==> src/rtl/mvd_search_ctrl.sv <==
`default_nettype none
// ============================================================================
// mvd_search_ctrl : raster MV search driver for the pipelined MVD cost engine
// Rev 1.0
// ============================================================================
module mvd_search_ctrl #(
    parameter int RANGE_W    = 6,
    parameter int FIFO_DEPTH = 8,
    parameter int FIFO_AW    = 3
) (
    input  logic               ap_clk,
    input  logic               ap_rst_n,
    input  logic               start,
    input  logic [31:0]        center_x,
    input  logic [31:0]        center_y,
    input  logic [RANGE_W-1:0] range,
    input  logic [31:0]        mv_shift_in,
    input  logic [15:0]        cand_in_0,
    input  logic [15:0]        cand_in_1,
    input  logic [15:0]        cand_in_2,
    input  logic [15:0]        cand_in_3,
    input  logic [63:0]        lambda_int_in,
    input  logic [63:0]        lambda_dec_in,
    output logic               eng_start,
    output logic               eng_ce,
    output logic [31:0]        eng_x,
    output logic [31:0]        eng_y,
    output logic [31:0]        eng_mv_shift,
    output logic [15:0]        eng_cand_0,
    output logic [15:0]        eng_cand_1,
    output logic [15:0]        eng_cand_2,
    output logic [15:0]        eng_cand_3,
    output logic [63:0]        eng_lambda_int,
    output logic [63:0]        eng_lambda_dec,
    input  logic [63:0]        eng_cost,
    input  logic               eng_cost_vld,
    input  logic [63:0]        eng_bitcost,
    output logic               busy,
    output logic               done,
    output logic [31:0]        best_x,
    output logic [31:0]        best_y,
    output logic [63:0]        best_cost,
    output logic [63:0]        best_bitcost,
    output logic               err_orphan
);

    typedef enum logic [1:0] {
        IDLE  = 2'd0,
        ISSUE = 2'd1,
        DRAIN = 2'd2,
        DONE  = 2'd3
    } state_t;

    localparam logic [FIFO_AW:0]   FIFO_FULL_CNT = (FIFO_AW+1)'(FIFO_DEPTH);
    localparam logic [FIFO_AW:0]   CNT_ONE       = (FIFO_AW+1)'(1);
    localparam logic [FIFO_AW-1:0] PTR_ONE       = FIFO_AW'(1);

    state_t             state, state_nxt;
    logic [31:0]        lo_x, hi_x, hi_y, cur_x, cur_y;
    logic [31:0]        range_ext;
    logic [63:0]        fifo_mem [FIFO_DEPTH];
    logic [FIFO_AW-1:0] wr_ptr, rd_ptr;
    logic [FIFO_AW:0]   count;
    logic [31:0]        head_x, head_y;
    logic               fifo_full, fifo_empty, pop, orphan, last_pt, accept;

    assign range_ext        = 32'(range);
    assign fifo_full        = (count == FIFO_FULL_CNT);
    assign fifo_empty       = (count == '0);
    assign {head_x, head_y} = fifo_mem[rd_ptr];
    assign accept           = (state == IDLE) && start;
    assign pop              = eng_cost_vld && !fifo_empty && (state != IDLE);
    assign orphan           = eng_cost_vld && fifo_empty;
    assign last_pt          = (cur_x == hi_x) && (cur_y == hi_y);
    assign eng_x            = cur_x;
    assign eng_y            = cur_y;

    always_ff @(posedge ap_clk or negedge ap_rst_n) begin
        if (!ap_rst_n) begin
            state <= IDLE;
        end else begin
            state <= state_nxt;
        end
    end

    always_comb begin
        state_nxt = state;
        eng_start = 1'b0;
        eng_ce    = 1'b0;
        busy      = 1'b0;
        done      = 1'b0;
        case (state)
            IDLE: begin
                if (start) state_nxt = ISSUE;
            end
            ISSUE: begin
                eng_ce    = 1'b1;
                busy      = 1'b1;
                eng_start = !fifo_full;
                if (!fifo_full && last_pt) state_nxt = DRAIN;
            end
            DRAIN: begin
                eng_ce = 1'b1;
                busy   = 1'b1;
                // A result arriving this cycle may still be in flight behind it
                if (fifo_empty && !eng_cost_vld) state_nxt = DONE;
            end
            DONE: begin
                eng_ce    = 1'b1;
                busy      = 1'b1;
                done      = 1'b1;
                state_nxt = IDLE;
            end
            default: state_nxt = IDLE;
        endcase
    end

    // Coordinate tag storage needs no reset: occupancy is tracked by count
    always_ff @(posedge ap_clk) begin
        if (eng_start) fifo_mem[wr_ptr] <= {cur_x, cur_y};
    end

    always_ff @(posedge ap_clk or negedge ap_rst_n) begin
        if (!ap_rst_n) begin
            lo_x           <= '0;
            hi_x           <= '0;
            hi_y           <= '0;
            cur_x          <= '0;
            cur_y          <= '0;
            eng_mv_shift   <= '0;
            eng_cand_0     <= '0;
            eng_cand_1     <= '0;
            eng_cand_2     <= '0;
            eng_cand_3     <= '0;
            eng_lambda_int <= '0;
            eng_lambda_dec <= '0;
            best_x         <= '0;
            best_y         <= '0;
            best_cost      <= '0;
            best_bitcost   <= '0;
            err_orphan     <= 1'b0;
            wr_ptr         <= '0;
            rd_ptr         <= '0;
            count          <= '0;
        end else begin
            if (accept) begin
                lo_x           <= center_x - range_ext;
                hi_x           <= center_x + range_ext;
                hi_y           <= center_y + range_ext;
                cur_x          <= center_x - range_ext;
                cur_y          <= center_y - range_ext;
                eng_mv_shift   <= mv_shift_in;
                eng_cand_0     <= cand_in_0;
                eng_cand_1     <= cand_in_1;
                eng_cand_2     <= cand_in_2;
                eng_cand_3     <= cand_in_3;
                eng_lambda_int <= lambda_int_in;
                eng_lambda_dec <= lambda_dec_in;
                best_x         <= '0;
                best_y         <= '0;
                best_cost      <= '1;
                best_bitcost   <= '0;
                err_orphan     <= 1'b0;
            end
            if (eng_start) begin
                wr_ptr <= wr_ptr + PTR_ONE;
                if (cur_x == hi_x) begin
                    cur_x <= lo_x;
                    cur_y <= cur_y + 32'd1;
                end else begin
                    cur_x <= cur_x + 32'd1;
                end
            end
            if (pop) begin
                rd_ptr <= rd_ptr + PTR_ONE;
                // Strict compare keeps the earliest raster point on ties
                if (eng_cost < best_cost) begin
                    best_x       <= head_x;
                    best_y       <= head_y;
                    best_cost    <= eng_cost;
                    best_bitcost <= eng_bitcost;
                end
            end
            if (orphan) err_orphan <= 1'b1;
            case ({eng_start, pop})
                2'b10:   count <= count + CNT_ONE;
                2'b01:   count <= count - CNT_ONE;
                default: count <= count;
            endcase
        end
    end

endmodule
`default_nettype wire

==> config.mk <==
export PLATFORM = ihp-sg13g2
export DESIGN_NAME = mvd_search_ctrl
export DESIGN_NICKNAME = d
export VERILOG_FILES = /design/src/rtl/mvd_search_ctrl.sv
export SDC_FILE = /design/constraint.sdc
export NUM_CORES = 2
export LEC_CHECK = 0
export ABC_AREA = 1
export BUFFER_PORTS_ARGS = -buffer_cell sg13g2_buf_4
export CORE_ASPECT_RATIO = 1.1
export CORE_MARGIN = 17
export CORE_UTILIZATION = 61
export DETAILED_ROUTE_END_ITERATION = 8
export MAX_ROUTING_LAYER = Metal4
export PLACE_DENSITY = 0.88
export RECOVER_POWER = 50
export SYNTH_ARGS = -nofsm -noshare
export SYNTH_HDL_FRONTEND = slang
export SYNTH_SLANG_ARGS = --single-unit
==> constraint.sdc <==
create_clock -name ap_clk -period 6.4 [get_ports ap_clk]
set_input_delay 1.28 -clock ap_clk [delete_from_list [all_inputs] [get_ports ap_clk]]
set_output_delay 1.28 -clock ap_clk [all_outputs]
set_load 0.005 [all_outputs]
After elaboration in Yosys (flattened, before gate mapping) --
Memories as Yosys holds them, arrays and structs flattened. Cells that the tools add are included. W data, S select, Z words.
Storage, ports and cells: flip-flop bits (word level) 589, memories 1, input bits 426, word-level logic and storage cells 92, output and inout bits 485, RAM bits 512
Operators by class: reduce and logical (&&, ||, !) cells 18, eq/ne operators 11, multiplexer cells 30, $lt $le $gt $ge 1, add/subtract/negate cells 10
Memory list:
- fifo_mem | depth 8, width 64, rd ports 1, clocked after memory_dff 0, wr ports 1, RTL line 61 | logic [63:0] fifo_mem [FIFO_DEPTH];
Operator list (number):
- $mux W32 | 12
- $mux W64 | 6
- $add A32 B1 Y32 const B | 2
- $add A32 B6 Y32 | 2
- $eq A32 B32 Y1 | 2
- $lt A64 B64 Y1 | 1
- $sub A32 B6 Y32 | 2
- $pmux W2 S4 | 1
- $pmux W4 S2 | 1
- $reduce_bool A2 Y1 | 4
- $logic_and A1 B1 Y1 | 7
- $mux W1 | 7
- $add A3 B1 Y3 const B | 2
- $eq A2 B2 Y1 const B | 3
- $mux W2 | 3
- $ne A2 B2 Y1 const B | 3
- $add A4 B1 Y4 const B | 1
- $eq A2 B1 Y1 const B | 2
- $eq A4 B4 Y1 const B | 1
- $logic_not A4 Y1 | 1
- $sub A4 B1 Y4 const B | 1
- $logic_not A1 Y1 | 3
- $reduce_and A3 Y1 | 1
- $reduce_or A3 Y1 | 1
- $logic_not A2 Y1 | 1

Longest topological paths before layout --
depth after elaboration 6, mapped depth 28, mapped depth without buffers 26

Worst setup path after synthesis --
Ideal clock, no wire load.
path kind input to register, from input port range[0], to register hi_y[30], data required time 6.283 ns, slack 2.828 ns, library setup time 0.117 ns, arrival time 3.455 ns, path buffers 6, stages on the path 28, cell sequence buf_4 nand2_2 o21ai_1 nand2_1 nand2_1 nand2_1 nand2_1 nand2_1 nand2_1 nand2_1 nand2_1 nand4_1 buf_2 nor3_2 nand4_1 buf_2 nor3_2 nand3_1 buf_2 nor3_2 nand3_1 buf_2 nor3_1 buf_2 nand2_1 nand2_1 nand3_1 nand2_1
On the way: longest elaborated chain between the ends 1
RTL lines:
- from (decl) | RTL line 16 | input logic [RANGE_W-1:0] range,
- $add A32 B6 Y32 | RTL line 149 | hi_y <= center_y + range_ext;
- to (signal assigned) | RTL line 149
- to (decl) | RTL line 59 | logic [31:0] lo_x, hi_x, hi_y, cur_x, cur_y;
Every way passes these cells. A chain may end at the register's enable or synchronous reset.

Final worst setup path --
from input port range[0], to register hi_y[31]
The elaborated chain is that of the path after synthesis.

==> impl_metrics.csv <==
group,metric,value,unit
placed_design,portBuffers,910,
global_route,grt_overflow_total,0,
floorplan,die_x,408,µm
floorplan,dieArea,0.182,mm²
global_route,antenna_found_initial,0,
critical_path,required,6.69,ns
logic_synthesis,ys_seq_elements,1100,
critical_path,cp_max_fo,6,
final_layout,multi_input_area,0.0336,mm²
drt,wl_per_cell,33.2,µm
sta,hold_violations,0,
final_layout,fin_nets,7751,
pwr,p_leak,3070,nW
drt,first_pass_iters,5,
sta,period_share,63.8,%
sta,final-max-slew-violation-count,0,
floorplan,num_rows,108,
logic_synthesis,avgSynthCellArea,16.8,µm²
logic_synthesis,yosysUniqueCellTypes,35,
sta,rsz0062_at_grt,"no",
clock_tree,ctsHoldBuffers,0,
final_layout,antenna_cells,0,
final_layout,n_fill_cell,5568,
global_route,grt_max_degree,17,
sta,period_needed,4.08,ns
drt,vias,47400,
pwr,ir_drop,6.90,mV
clock_tree,cts.clk_slew.worst_paths,0.02,ns
drt,viasPerCell,6.47,
logic_synthesis,yosysTopAreaCell,"dfrbpq_1",
logic_synthesis,yosys.area.top_type_share,57.5,%
critical_path,critPathKind,"in -> reg",
logic_synthesis,synth.most_common_cell,"dfrbpq_1",
logic_synthesis,synthCells,5573,
logic_synthesis,synth_area_leaders,"dfrbpq_1 (57%), o21ai_1 (8.6%), nand2_1 (6.2%), mux2_1 (4.5%), a21oi_1 (3.9%)",
floorplan,die_h,445,µm
final_layout,fin_cells,7334,
placed_design,gp_congestion,0.762,
drt,first_iter_violations,3972,
clock_tree,cts_setup_buffers,0,
sta,max_clock_freq,0.245,GHz
logic_synthesis,yosysSeqAreaShare,57.5,%
sta,worst_clock_skew,0.0150,ns
final_layout,seqCellArea,0.0539,mm²
clock_tree,htreeDepth,5,
logic_synthesis,synth_area,0.0938,mm²
final_layout,syn2layout_area_growth,27.5,%
critical_path,end_kind,"flip-flop",
floorplan,n_tap_cell,0,
logic_synthesis,synth_ff_type,"dfrbpq_1",
critical_path,crit_path_start_kind,"primary input",
clock_tree,cts_resized,0,
floorplan,io-pin-count,911,
clock_tree,clock_latency,0.41,ns
sta,finalSetupViolCount,0,
drt,drt_wl_total,243000,µm
clock_tree,cts_sinks,1100,
pwr,power,26.1,mW
placed_design,dp_hpwl,185000,µm
run_status,status,"finished with violations",
logic_synthesis,synthTopCellsByCount,"dfrbpq_1 (1,100), o21ai_1 (894), nand2_1 (802), inv_1 (490), buf_1 (412)",
global_route,grt_pass1_vias,46400,
drt,ant_nets,0,
logic_synthesis,yosysWarnings,1,
clock_tree,cts_root_buffer,"buf_16",
sta,drv_fanout,1,
pwr,powerDensity,219,mW/mm²
clock_tree,numCtsBuffers,187,
clock_tree,cts_tree,"built",
drt,drc,0,
clock_tree,max-clock-path-buffers,4,
placed_design,dp_cells,7136,
critical_path,arrival,4.37,ns
sta,worst_slew_pin_slew,0.832,ns
hold_path,min_path_type,"reg -> reg",
sta,fin_hold_ws,0.289,ns
run,maxCapViolCount,0,
global_route,grt_usage,23.0,%
floorplan,initial_core_util,61.5,%
sta,max-slew-margin-rel,66.8,%
sta,fin_tns_setup,0,ns
global_route,grt_first_pass_wirelength,358000,µm
final_layout,drive_gt1_share,9.50,%
floorplan,coreArea,0.152,mm²
final_layout,utilization,78.4,%
run_status,violations,"fanout limit",
## final timing paths
kind / start / endpoint / slack (ns) / depth (start not counted)
max: range[0] / hi_y[31]$_DFFE_PN0P_ / 2.32 / 23
min: fifo_mem[1][57]$_DFFE_PP_ / fifo_mem[1][57]$_DFFE_PP_ / 0.29 / 2
max reg2reg: eng_x[21]$_DFFE_PN0P_ / eng_y[18]$_DFF_PN0_ / 2.70 / 24
min reg2reg: fifo_mem[1][57]$_DFFE_PP_ / fifo_mem[1][57]$_DFFE_PP_ / 0.29 / 2
max in group asynchronous: ap_rst_n / eng_mv_shift[23]$_DFFE_PN0P_ / 3.65 / 7
min in group asynchronous: ap_rst_n / best_bitcost[7]$_DFF_PN0_ / 1.37 / 2
## per-layer routing
| metal | vias up | GRT usage, % | wire length, µm |
|---|---|---|---|
| Metal2 | 22400 | 39.8 | 114000 |
| Metal3 | 2557 | 26.9 | 110000 |
| Metal5 | - | - | 0 |
| Metal1 | 22500 | - | - |
| Metal4 | 0 | 1.24 | 18400 |
## layout make-up
cell class | count | share of cell area (%)
Timing Repair Buffer | 1511 | 13.9
Clock inverter | 1 | 0.00911
Sequential cell | 1100 | 45.1
Tie cell | 512 | 3.11
Multi-Input combinational cell | 3511 | 28.1
Inverter | 502 | 2.32
Clock buffer | 197 | 7.48
## critical path, stage by stage
cell	delay (ns)
buf_4	0.08
nand2_2	0.07
o21ai_1	0.15
nand2_1	0.08
nand2_1	0.06
nand2_1	0.05
nand2_1	0.07
nand2_1	0.07
nand2_1	0.06
nand2_1	0.05
nand2_1	0.09
nand4_1	0.24
nor3_2	0.20
nand4_1	0.30
nor3_2	0.19
nand3_1	0.25
nor3_2	0.19
nand3_1	0.21
nor3_1	0.33
nand2_1	0.17
nand2_1	0.06
nand3_1	0.07
nand2_1	0.04
## report_power, final
part	switching, mW	total [mW]	internal, mW
Sequential	1.00	13.4	12.4
Clock	2.16	6.64	4.48
Combinational	3.90	6.10	2.20
Total	7.06	26.1	19.1
## cell usage in the layout, fill, tap and decap left out, types with 2 or more instances in the layout
cell / netlist / routed
a221oi_1: 39 / 39
a21o_1: 33 / 33
inv_1: 490 / 490
nand2b_1: 45 / 45
nand3_1: 319 / 319
xor2_1: 12 / 12
buf_1: 412 / 728
inv_4: 1 / 2
xnor2_1: 122 / 122
nand2_2: 16 / 16
nor2b_1: 34 / 34
buf_4: 10 / 446
nand4_1: 36 / 36
or2_1: 6 / 6
mux2_1: 235 / 235
nand3b_1: 9 / 9
nor4_1: 31 / 31
nand2_1: 802 / 802
dlygate4sd2_1: 0 / 337
dfrbpq_1: 1100 / 1100
inv_2: 10 / 10
and2_1: 10 / 10
nor3_1: 41 / 41
nor2_1: 291 / 291
a22oi_1: 108 / 108
o21ai_1: 894 / 894
tiehi: 1 / 512
nor2_2: 11 / 11
nor3_2: 12 / 12
buf_16: 0 / 197
a21oi_1: 402 / 402
## per-stage QoR
step                cell area (µm²)  setup WS [ns]
floorplan                     97500           2.83
global placement             112000           2.13
detailed placement           112000           1.94
CTS                          120000           2.41
global route                 120000           2.02
finish                       120000           2.32
## kinds of logic after synthesis
family | share of synthesized area (%)
AO/OA/AOI/OAI | 14.9
XOR/XNOR | 2.07
buffers and inverters | 6.73
flip-flops | 57.5
multiplexers | 4.55
other | 0.00774
AND/OR/NAND/NOR | 14.3
## registers in the layout (all words and copies together) (netlist names), 64 cells and up
signal	count
fifo_mem	512
eng_lambda_int	64
best_bitcost	64
eng_lambda_dec	64
best_cost	64
No activity file was read; power rests on OpenSTA's default activity.
